File: src/rtl/mem_arbiter_ctrl_if.sv
// Client-side request/response bundle for mem_arbiter_ctrl: one lane per requester channel.
interface mem_arbiter_ctrl_if #(
    parameter int NUM_CH = 3
);
    logic [NUM_CH-1:0]        req;
    logic [NUM_CH-1:0]        wr;
    logic [NUM_CH-1:0][31:0]  addr;
    logic [NUM_CH-1:0][31:0]  wdata;
    logic [NUM_CH-1:0][1:0]   size;
    logic [NUM_CH-1:0]        flush;
    logic [NUM_CH-1:0]        done;
    logic [31:0]              rdata;

    modport master (output req, wr, addr, wdata, size, flush, input done, rdata);
    modport slave  (input req, wr, addr, wdata, size, flush, output done, rdata);
endinterface

File: src/rtl/mem_arbiter_ctrl.sv
// Round-robin arbiter of NUM_CH clients onto a byte-serial RAM/IO bus with 1/2/4-byte
// little-endian transactions, read flush on rollback and IO write stalling.
module mem_arbiter_ctrl #(
    parameter int         NUM_CH = 3,
    parameter logic [1:0] IO_SEL = 2'b11
) (
    input  logic                 clk,
    input  logic                 rst,
    input  logic                 rdy,
    mem_arbiter_ctrl_if.slave    bus,
    input  logic                 io_buffer_full,
    input  logic [7:0]           mem_din,
    output logic [7:0]           mem_dout,
    output logic [31:0]          mem_a,
    output logic                 mem_wr
);
    localparam int CW = (NUM_CH > 1) ? $clog2(NUM_CH) : 1;

    typedef enum logic [1:0] {IDLE, READ, WRITE, IO_WAIT} state_t;

    state_t              state;
    logic [CW-1:0]       ch;
    logic [CW-1:0]       rr;
    logic [31:0]         base;
    logic [31:0]         wbuf;
    logic [31:0]         rbuf;
    logic [2:0]          nbytes;
    logic [2:0]          cnt;
    logic [NUM_CH-1:0]   done_q;
    logic [31:0]         rdata_q;
    logic [31:0]         mem_a_q;
    logic [7:0]          mem_dout_q;
    logic                mem_wr_q;

    // Arbitration: a read whose channel is flushing this cycle is not a candidate.
    logic [NUM_CH-1:0]   cand;
    logic                grant_vld;
    logic [CW-1:0]       grant;
    always_comb begin
        int j;
        cand      = bus.req & ~(bus.flush & ~bus.wr);
        grant_vld = 1'b0;
        grant     = '0;
        j         = 0;
        for (int k = NUM_CH - 1; k >= 0; k--) begin
            j = int'(rr) + k;
            if (j >= NUM_CH) j = j - NUM_CH;
            if (cand[j]) begin
                grant_vld = 1'b1;
                grant     = CW'(j);
            end
        end
    end

    logic [31:0] g_addr;
    logic [31:0] g_wdata;
    logic        g_wr;
    logic [2:0]  g_nb;
    logic        g_io;
    always_comb begin
        g_addr  = bus.addr[grant];
        g_wdata = bus.wdata[grant];
        g_wr    = bus.wr[grant];
        case (bus.size[grant])
            2'd0:    g_nb = 3'd1;
            2'd1:    g_nb = 3'd2;
            default: g_nb = 3'd4;
        endcase
        g_io = (g_addr[17:16] == IO_SEL);
    end

    // Read assembly: byte cnt-1 arrives on mem_din in the current cycle.
    logic [1:0]  ridx;
    logic [31:0] rcur;
    always_comb begin
        ridx = cnt[1:0] - 2'd1;
        rcur = rbuf;
        rcur[8*ridx +: 8] = mem_din;
    end

    // Next write byte: IO_WAIT re-issues the stalled byte, WRITE advances to the following one.
    logic [1:0]  widx;
    logic [31:0] wnext_a;
    logic [7:0]  wnext_d;
    logic        io_hit;
    always_comb begin
        widx    = (state == IO_WAIT) ? cnt[1:0] : cnt[1:0] + 2'd1;
        wnext_a = base + {30'b0, widx};
        wnext_d = wbuf[8*widx +: 8];
        io_hit  = (base[17:16] == IO_SEL);
    end

    always_ff @(posedge clk) begin
        if (rst) begin
            state      <= IDLE;
            ch         <= '0;
            rr         <= '0;
            base       <= '0;
            wbuf       <= '0;
            rbuf       <= '0;
            nbytes     <= 3'd1;
            cnt        <= '0;
            done_q     <= '0;
            rdata_q    <= '0;
            mem_a_q    <= '0;
            mem_dout_q <= '0;
            mem_wr_q   <= 1'b0;
        end else if (rdy) begin
            done_q <= '0;
            case (state)
                IDLE: begin
                    mem_a_q  <= '0;
                    mem_wr_q <= 1'b0;
                    if (grant_vld) begin
                        ch     <= grant;
                        base   <= g_addr;
                        wbuf   <= g_wdata;
                        nbytes <= g_nb;
                        cnt    <= '0;
                        rbuf   <= '0;
                        rr     <= (int'(grant) == NUM_CH - 1) ? '0 : grant + CW'(1);
                        if (!g_wr) begin
                            state   <= READ;
                            mem_a_q <= g_addr;
                        end else if (g_io && io_buffer_full) begin
                            state <= IO_WAIT;
                        end else begin
                            state      <= WRITE;
                            mem_a_q    <= g_addr;
                            mem_dout_q <= g_wdata[7:0];
                            mem_wr_q   <= 1'b1;
                        end
                    end
                end
                READ: begin
                    if (bus.flush[ch]) begin
                        state   <= IDLE;
                        mem_a_q <= '0;
                    end else begin
                        cnt <= cnt + 3'd1;
                        if (cnt + 3'd1 < nbytes) mem_a_q <= base + 32'(cnt) + 32'd1;
                        else                     mem_a_q <= '0;
                        if (cnt != 3'd0) rbuf <= rcur;
                        if (cnt == nbytes) begin
                            done_q[ch] <= 1'b1;
                            rdata_q    <= rcur;
                            state      <= IDLE;
                        end
                    end
                end
                WRITE: begin
                    if (cnt + 3'd1 == nbytes) begin
                        done_q[ch] <= 1'b1;
                        mem_wr_q   <= 1'b0;
                        mem_a_q    <= '0;
                        state      <= IDLE;
                    end else begin
                        cnt <= cnt + 3'd1;
                        if (io_hit && io_buffer_full) begin
                            state    <= IO_WAIT;
                            mem_wr_q <= 1'b0;
                            mem_a_q  <= '0;
                        end else begin
                            mem_a_q    <= wnext_a;
                            mem_dout_q <= wnext_d;
                            mem_wr_q   <= 1'b1;
                        end
                    end
                end
                IO_WAIT: begin
                    if (!io_buffer_full) begin
                        state      <= WRITE;
                        mem_a_q    <= wnext_a;
                        mem_dout_q <= wnext_d;
                        mem_wr_q   <= 1'b1;
                    end
                end
                default: state <= IDLE;
            endcase
        end
    end

    assign bus.done  = done_q;
    assign bus.rdata = rdata_q;
    assign mem_a     = mem_a_q;
    assign mem_dout  = mem_dout_q;
    // A paused RAM must not see a write strobe.
    assign mem_wr    = mem_wr_q & rdy;
endmodule

File: src/flat_wrapper.sv
// flat-port wrapper written by rule: the top's interface ports become plain ports
module mem_arbiter_ctrl_flat 
#(
    parameter int         NUM_CH = 3,
    parameter logic [1:0] IO_SEL = 2'b11
)
  (clk, rst, rdy, io_buffer_full, mem_din, mem_dout, mem_a, mem_wr, bus_req, bus_wr, bus_addr, bus_wdata, bus_size, bus_flush, bus_done, bus_rdata);
  mem_arbiter_ctrl_if #(.NUM_CH(NUM_CH)) bus_i ();
  input  logic clk;
  input  logic rst;
  input  logic rdy;
  input  logic io_buffer_full;
  input  logic [7:0] mem_din;
  output logic [7:0] mem_dout;
  output logic [31:0] mem_a;
  output logic mem_wr;
  input wire logic [$bits(bus_i.req)-1:0] bus_req;
  input wire logic [$bits(bus_i.wr)-1:0] bus_wr;
  input wire logic [$bits(bus_i.addr)-1:0] bus_addr;
  input wire logic [$bits(bus_i.wdata)-1:0] bus_wdata;
  input wire logic [$bits(bus_i.size)-1:0] bus_size;
  input wire logic [$bits(bus_i.flush)-1:0] bus_flush;
  output wire logic [$bits(bus_i.done)-1:0] bus_done;
  output wire logic [$bits(bus_i.rdata)-1:0] bus_rdata;
  assign bus_i.req = bus_req;
  assign bus_i.wr = bus_wr;
  assign bus_i.addr = bus_addr;
  assign bus_i.wdata = bus_wdata;
  assign bus_i.size = bus_size;
  assign bus_i.flush = bus_flush;
  assign bus_done = bus_i.done;
  assign bus_rdata = bus_i.rdata;
  mem_arbiter_ctrl #(.NUM_CH(NUM_CH), .IO_SEL(IO_SEL)) u_core (.clk(clk), .rst(rst), .rdy(rdy), .bus(bus_i), .io_buffer_full(io_buffer_full), .mem_din(mem_din), .mem_dout(mem_dout), .mem_a(mem_a), .mem_wr(mem_wr));
endmodule
File: config.mk
export PLATFORM = asap7
export DESIGN_NAME = mem_arbiter_ctrl_flat
export DESIGN_NICKNAME = d
export VERILOG_FILES = /design/src/rtl/mem_arbiter_ctrl_if.sv /design/src/rtl/mem_arbiter_ctrl.sv /design/src/flat_wrapper.sv
export SDC_FILE = /design/constraint.sdc
export NUM_CORES = 1
export LEC_CHECK = 0
export BUFFER_PORTS_ARGS = -buffer_cell BUFx2_ASAP7_75t_R
export CAP_MARGIN = 20
export CORE_MARGIN = 1
export CORE_UTILIZATION = 30
export CORNER = TC
export DETAILED_ROUTE_END_ITERATION = 10
export REMOVE_ABC_BUFFERS = 1
export SLEW_MARGIN = 25
export SYNTH_ARGS = -nofsm -noshare
export SYNTH_HDL_FRONTEND = slang
export SYNTH_SLANG_ARGS = --single-unit
File: constraint.sdc
# times in ps, capacitances in fF
create_clock -name clk -period 590 [get_ports clk]
set_input_delay 118 -clock clk [delete_from_list [all_inputs] [get_ports clk]]
set_output_delay 118 -clock clk [all_outputs]
set_load 1 [all_outputs]
==> impl_metrics.toml, run 1 <==
[clocking]
cts_buffer_depth = 2
cts_buffers = 17
clkTransAtPathRegs_ps = 14
cts_htree_levels = 4
cts_hold_buffers = 0
clock_sinks = 183
postCtsSetupRepairBufs = 0
cts_tree = "built"
ctsResizeCount = 0
root_buffer = "BUFx8"
clkLatencyLatePin_ps = 85

[placed_design]
gp_congestion = 0.5619
placed_area_sq_um = 196.6
hpwl_um = 3598
dp_cells = 1855
port_buffers = 294

[detailed_routing]
drt-initial-drc-count = 329
ant_nets = 0
dr.pass1.iters = 4
drt_wl_total_um = 4869
via_per_inst = 7.640
routed-wl-m3_um = 2268
route.vias.total = 14416
drc = 0
wire_per_inst_um = 2.580
wl_m4_um = 431
drt-m2-wl_um = 1888

[grt]
grt_pass1_wl_um = 7347
m4_usage_pct = 3.003
grtUsagem2_pct = 18.50
grt_max_degree = 74
grt_overflow = 0
grt_use_m3_pct = 16.18
grt_pass1_vias = 13572
track_usage_pct = 8.431
grt_busiest_layer = "M2"

[logic_synthesis]
synth_top_area_cell = "DFFHQNx1"
synth-xor-area-share_pct = 3.612
synthArstFlopShare_pct = 0
ys_seq_area_share_pct = 30.04
synth_top_area_share_pct = 30.04
synthCells = 1493
yosysUniqueCellTypes = 34
synth_common_cells = "AO21x1, DFFHQNx1, OA211x2"
synth-simple-area-share_pct = 23.66
synth_fa_ha_area_share_pct = 0.3447
yosysMostFrequentCell = "AO21x1"
netlist_area_sq_um = 177.6
ys_top_cells_by_area = "DFFHQNx1, AO21x1, OA211x2"
synth.ff_latch_count = 183
synth_comb_area_leader = "compound AO/OA/AOI/OAI gates"
yosys_warnings = 1
synth-main-ff-cell = "DFFHQNx1"
synth_compound_area_share_pct = 33.51
synth.avg_cell_area_sq_um = 0.1190

[critical_path]
worstPathMaxFanout = 9
rr_worst_depth = 12
end_kind = "flip-flop"
start_kind = "flip-flop"
required_ps = 662
critPathKind = "reg2reg"
arrival_ps = 614

[die]
start_util_pct = 30.42
rows = 89
fp.dieW_um = 26.33
die_h_um = 26.33
io_pins = 295
fp.dieArea_sq_um = 693.4
core-area_sq_um = 583.9

[timing]
clock_skew_ps = 9.604
fin_crit_ps = 542.5
relSlewSlack_pct = 36.80
setup_viol = 0
report.final.slew_viol_count = 0
hold_violations = 0
post-route-period-util_pct = 91.95
clock.fmax_ghz = 1.843
rsz0062_at_grt = "false"
worst_slew_pin_slew_ps = 202.2

[finish]
final_util_pct = 35.07
post_route_cells_drive_above_1_share_pct = 45.06
nFillCells = 2786
antenna_cells = 0
multi_input_comb_area_sq_um = 108.6
area_growth_pct = 15.30
finalInstanceArea_sq_um = 204.8
layout.cells.non_filler = 1887
nets = 1918
final-seq-area_sq_um = 53.36

[power]
leakagePower_nw = 188.0
power_density_nw_per_um2 = 6268
vdd_drop_max_mv = 2.550

[status]
status = "finished, final reports clean"

[job]
drv_cap = 0

[hold_path]
hold_depth = 1
hold_class = "reg2reg"
-- per-stage QoR --
step,setup TNS [ps],setup slack [ps],hold WS (ps),power (mW)
5_1_grt,0,33.91,61.00,1.322
6_report,0,47.52,57.93,1.284
2_1_floorplan,-7841,-95.53,55.75,0.7615
3_3_place_gp,0,55.89,58.19,0.8481
4_1_cts,0,52.08,58.77,1.290
3_5_place_dp,0,54.77,57.86,0.8508
-- state kept, by name, indices dropped and copies added, names as in the netlist --
signal,flops
u_core.base,32
u_core.bus.done,3
u_core.bus.rdata,32
u_core.ch,1
u_core.cnt,3
u_core.mem_a,32
u_core.mem_dout,8
u_core.mem_wr_q,1
u_core.nbytes,3
u_core.rbuf,32
u_core.rr,2
u_core.state,2
u_core.wbuf,32
-- layout make-up --
class                      instances  share of cell area, %
inverter                         126                  2.705
clock inverter                     4                 0.1993
timing repair buffer             321                  11.68
tap                              178                  2.534
sequential                       183                  26.06
multi-input combinational       1047                  53.01
clock buffer                      28                  3.816
-- logic make-up (layout without fill, tap and decap cells) --
logic type / after synthesis / in the layout
AOI/OAI and AO/OA: 532 / 532
xor gates and xnor gates: 40 / 40
and+or+nand+nor: 472 / 472
adders and majority gates: 3 / 3
DFF: 183 / 183
buffers and inverters: 263 / 479
-- critical path, cell delays in order (launching register included) --
cell and delay (ps):
DFFHQNx1 59, NOR2x1 29, XNOR2x2 53, OR2x2 31
FAx1 43, INVx1 16, OR5x1 73, OR4x1 57
OR5x1 53, XOR2x2 28, AO221x1 30, AO21x1 22
OA211x2 35
-- power by group --
| part | internal [mW] | leakage (nW) | switching [mW] |
|---|---|---|---|
| sequential | 0.421 | 40.7 | 0.0318 |
| combinational | 0.190 | 135 | 0.196 |
| clock | 0.284 | 12.7 | 0.160 |
-- final timing paths --
path	slack, ps	startpoint	end
worst max-delay path	48	u_core.state[1]	u_core.mem_a[31]
worst max register to register	48	u_core.state[1]	u_core.mem_a[31]
worst min register to register	58	u_core.bus.rdata[25]	u_core.bus.rdata[25]
worst min-delay path	58	u_core.bus.rdata[25]	u_core.bus.rdata[25]
-- layer usage --
metal  up-vias  share of wire [%]
M7           -                  0
M1        5671                  -
M4         195                8.9
M5           0                5.8
M3         809                 47
M2        7741                 39
M6           0                  0
-- cells in the final DEF (no fill, tap or decap), types with 4 or more instances in the layout --
cell type and instances:
BUFx2 296, AO21x1 193, DFFHQNx1 183, OA211x2 144, INVx1 125, AND2x2 117, NAND2x1 106, AND3x1 82
OA21x2 68, OR3x1 55, OR2x2 43, OAI22x1 42, NOR2x1 34, AO221x1 31, XOR2x2 28, BUFx3 25
AOI211x1 22, OR4x1 16, BUFx16f 16, OAI21x1 13, XNOR2x2 12, OR5x1 11, AND4x1 7, AO32x1 5
AOI221x1 4, AOI21x1 4, BUFx10 4
(Power assumes the default switching activity.)
==> run 2, diff against run 1 <==
==> constraint.sdc (replaced) <==
# times in ps, capacitances in fF
create_clock -name clk -period 590 [get_ports clk]
set_input_delay 29.5 -clock clk [delete_from_list [all_inputs] [get_ports clk]]
set_output_delay 29.5 -clock clk [all_outputs]
set_load 1 [all_outputs]
==> run 2 against run 1 <==
- die area did not move
- clock skew rose by 1.6 ps
- count of clock-buffer cells in the layout fell by 1
- largest cell class unchanged
==> impl_metrics.toml, run 2 (same netlist as run 1, synthesis figures left out) <==
[timing]
hold_ws_ps = 8.255
setup_viol = 0
worst_slack_ps = 35.15
fin_crit_ps = 554.8
hold_violations = 0
post-route-period-util_pct = 94.04
relSlewSlack_pct = 36.05
clock.fmax_ghz = 1.802
worst_slew_pin_slew_ps = 204.6
rsz0062_at_grt = "false"
clock_skew_ps = 11.16
report.final.slew_viol_count = 0

[finish]
nets = 1921
post_route_cells_drive_above_1_share_pct = 45.15
layout.cells.non_filler = 1890
layout_common_cells = "BUFx2, AO21x1, DFFHQNx1, OA211x2, INVx1"
antenna_cells = 0
layout_commonest_cell = "BUFx2"
area_growth_pct = 15.80

[die]
start_util_pct = 30.42
fp.dieW_um = 26.33
io_pins = 295
core-area_sq_um = 583.9
fp.dieArea_sq_um = 693.4
die_h_um = 26.33
rows = 89

[grt]
grt_max_degree = 124
grt_pass1_wl_um = 7334
grt_pass1_vias = 13419
grt_overflow = 0
track_usage_pct = 8.405

[clocking]
root_buffer = "BUFx8"
cts_buffers = 17
cts_tree = "built"
clock_sinks = 183
postCtsSetupRepairBufs = 0
cts_htree_levels = 4
clkLatencyLatePin_ps = 86
cts_buffer_depth = 2
clkTransAtPathRegs_ps = 14

[critical_path]
start_kind = "flip-flop"
path_buf_inv = 2
worstPathMaxFanout = 9
ff2ff_setup_slack_ps = 35
slowest_stage = "OR5x1"
critPathKind = "reg2reg"
path_cells = "NOR2x1 > XNOR2x2 > OR2x2 > FAx1 > INVx1 > OR5x1 > BUFx3 > OR4x1 > OR3x1 > XOR2x2 > AO221x1 > AO21x1 > OA211x2"
slowest_delay_ps = 70
required_ps = 662
cp_top_family = "simple AND/OR/NAND/NOR gates"
end_kind = "flip-flop"
arrival_ps = 627

[power]
vdd_drop_max_mv = 2.798
leakagePower_nw = 189.6
power_mw = 1.299
power_density_nw_per_um2 = 6314

[placed_design]
gp_congestion = 0.5501
dp_cells = 1852
hpwl_um = 3563
port_buffers = 294
place_ws_ps = 41.60

[detailed_routing]
ant_nets = 0
drt_wl_total_um = 4884
drt-initial-drc-count = 275
wire_per_inst_um = 2.584
dr.pass1.iters = 4
via_per_inst = 7.686
drc = 0
route.vias.total = 14527

[status]
status = "finished, final reports clean"

[hold_path]
hold_class = "in2reg"

[job]
drv_cap = 0
==> run 2: changes by cell type in the layout (fill, tap and decap cells not counted) <==
cell    change
INVx3       +3
INVx6       -2
BUFx6f      -1
BUFx4f      +1
BUFx2       +4
BUFx10      -2
BUFx24      +3
BUFx3       -3
==> run 2: path summary, 6_finish.rpt <==
check	endpoint	from	cells past startpoint
setup / recovery	u_core.mem_a[21]	u_core.state[0]	13
hold reg to reg	u_core.bus.rdata[25]	u_core.bus.rdata[25]	1
hold / removal	u_core.nbytes[0]	bus_size[4]	4
setup reg to reg	u_core.mem_a[21]	u_core.state[0]	13
==> run 2: worst min-delay path, delay by kind of cell <==
family / cells / cell delay, ps
buffers and inverters: 1 / 13
and+or+nand+nor: 2 / 33
AOI/OAI and AO/OA: 1 / 25
==> run 2: cell type report <==
class                   instances  area, sq um
repair buffers                324        24.51
flip-flops and latches        183        53.36
clock inverters                 5       0.3937
well taps                     178        5.190
fillers                      2791        378.2
multi-input cells            1047        108.6
clock buffers                  27        8.121
inverters                     126        5.540
==> run 2: routing by layer <==
layer	routed length, um	global-route usage [%]
M2	1909	18.35
M6	0	0
M4	444	2.992
M5	274	3.773
M7	0	0
M3	2256	16.11
==> run 2: repair_timing <==
item                      4_1_cts  5_1_grt
hold endpoints to repair        4        0
hold buffers                    5        0
resized for setup               0        0
==> run 2: through the flow <==
stage,instance area (sq um),utilization (%),TNS [ps]
2_1_floorplan,167.4,-,-6583
3_3_place_gp,196.4,33.63,0
3_5_place_dp,196.4,33.63,0
4_1_cts,205.3,35.15,0
5_1_grt,205.7,35.23,0
6_report,205.7,35.23,0
==> run 2: report_power, final <==
group	total (mW)	internal, mW	switching (mW)
clock network	0.457	0.297	0.159
logic	0.389	0.192	0.196
registers	0.453	0.421	0.0321
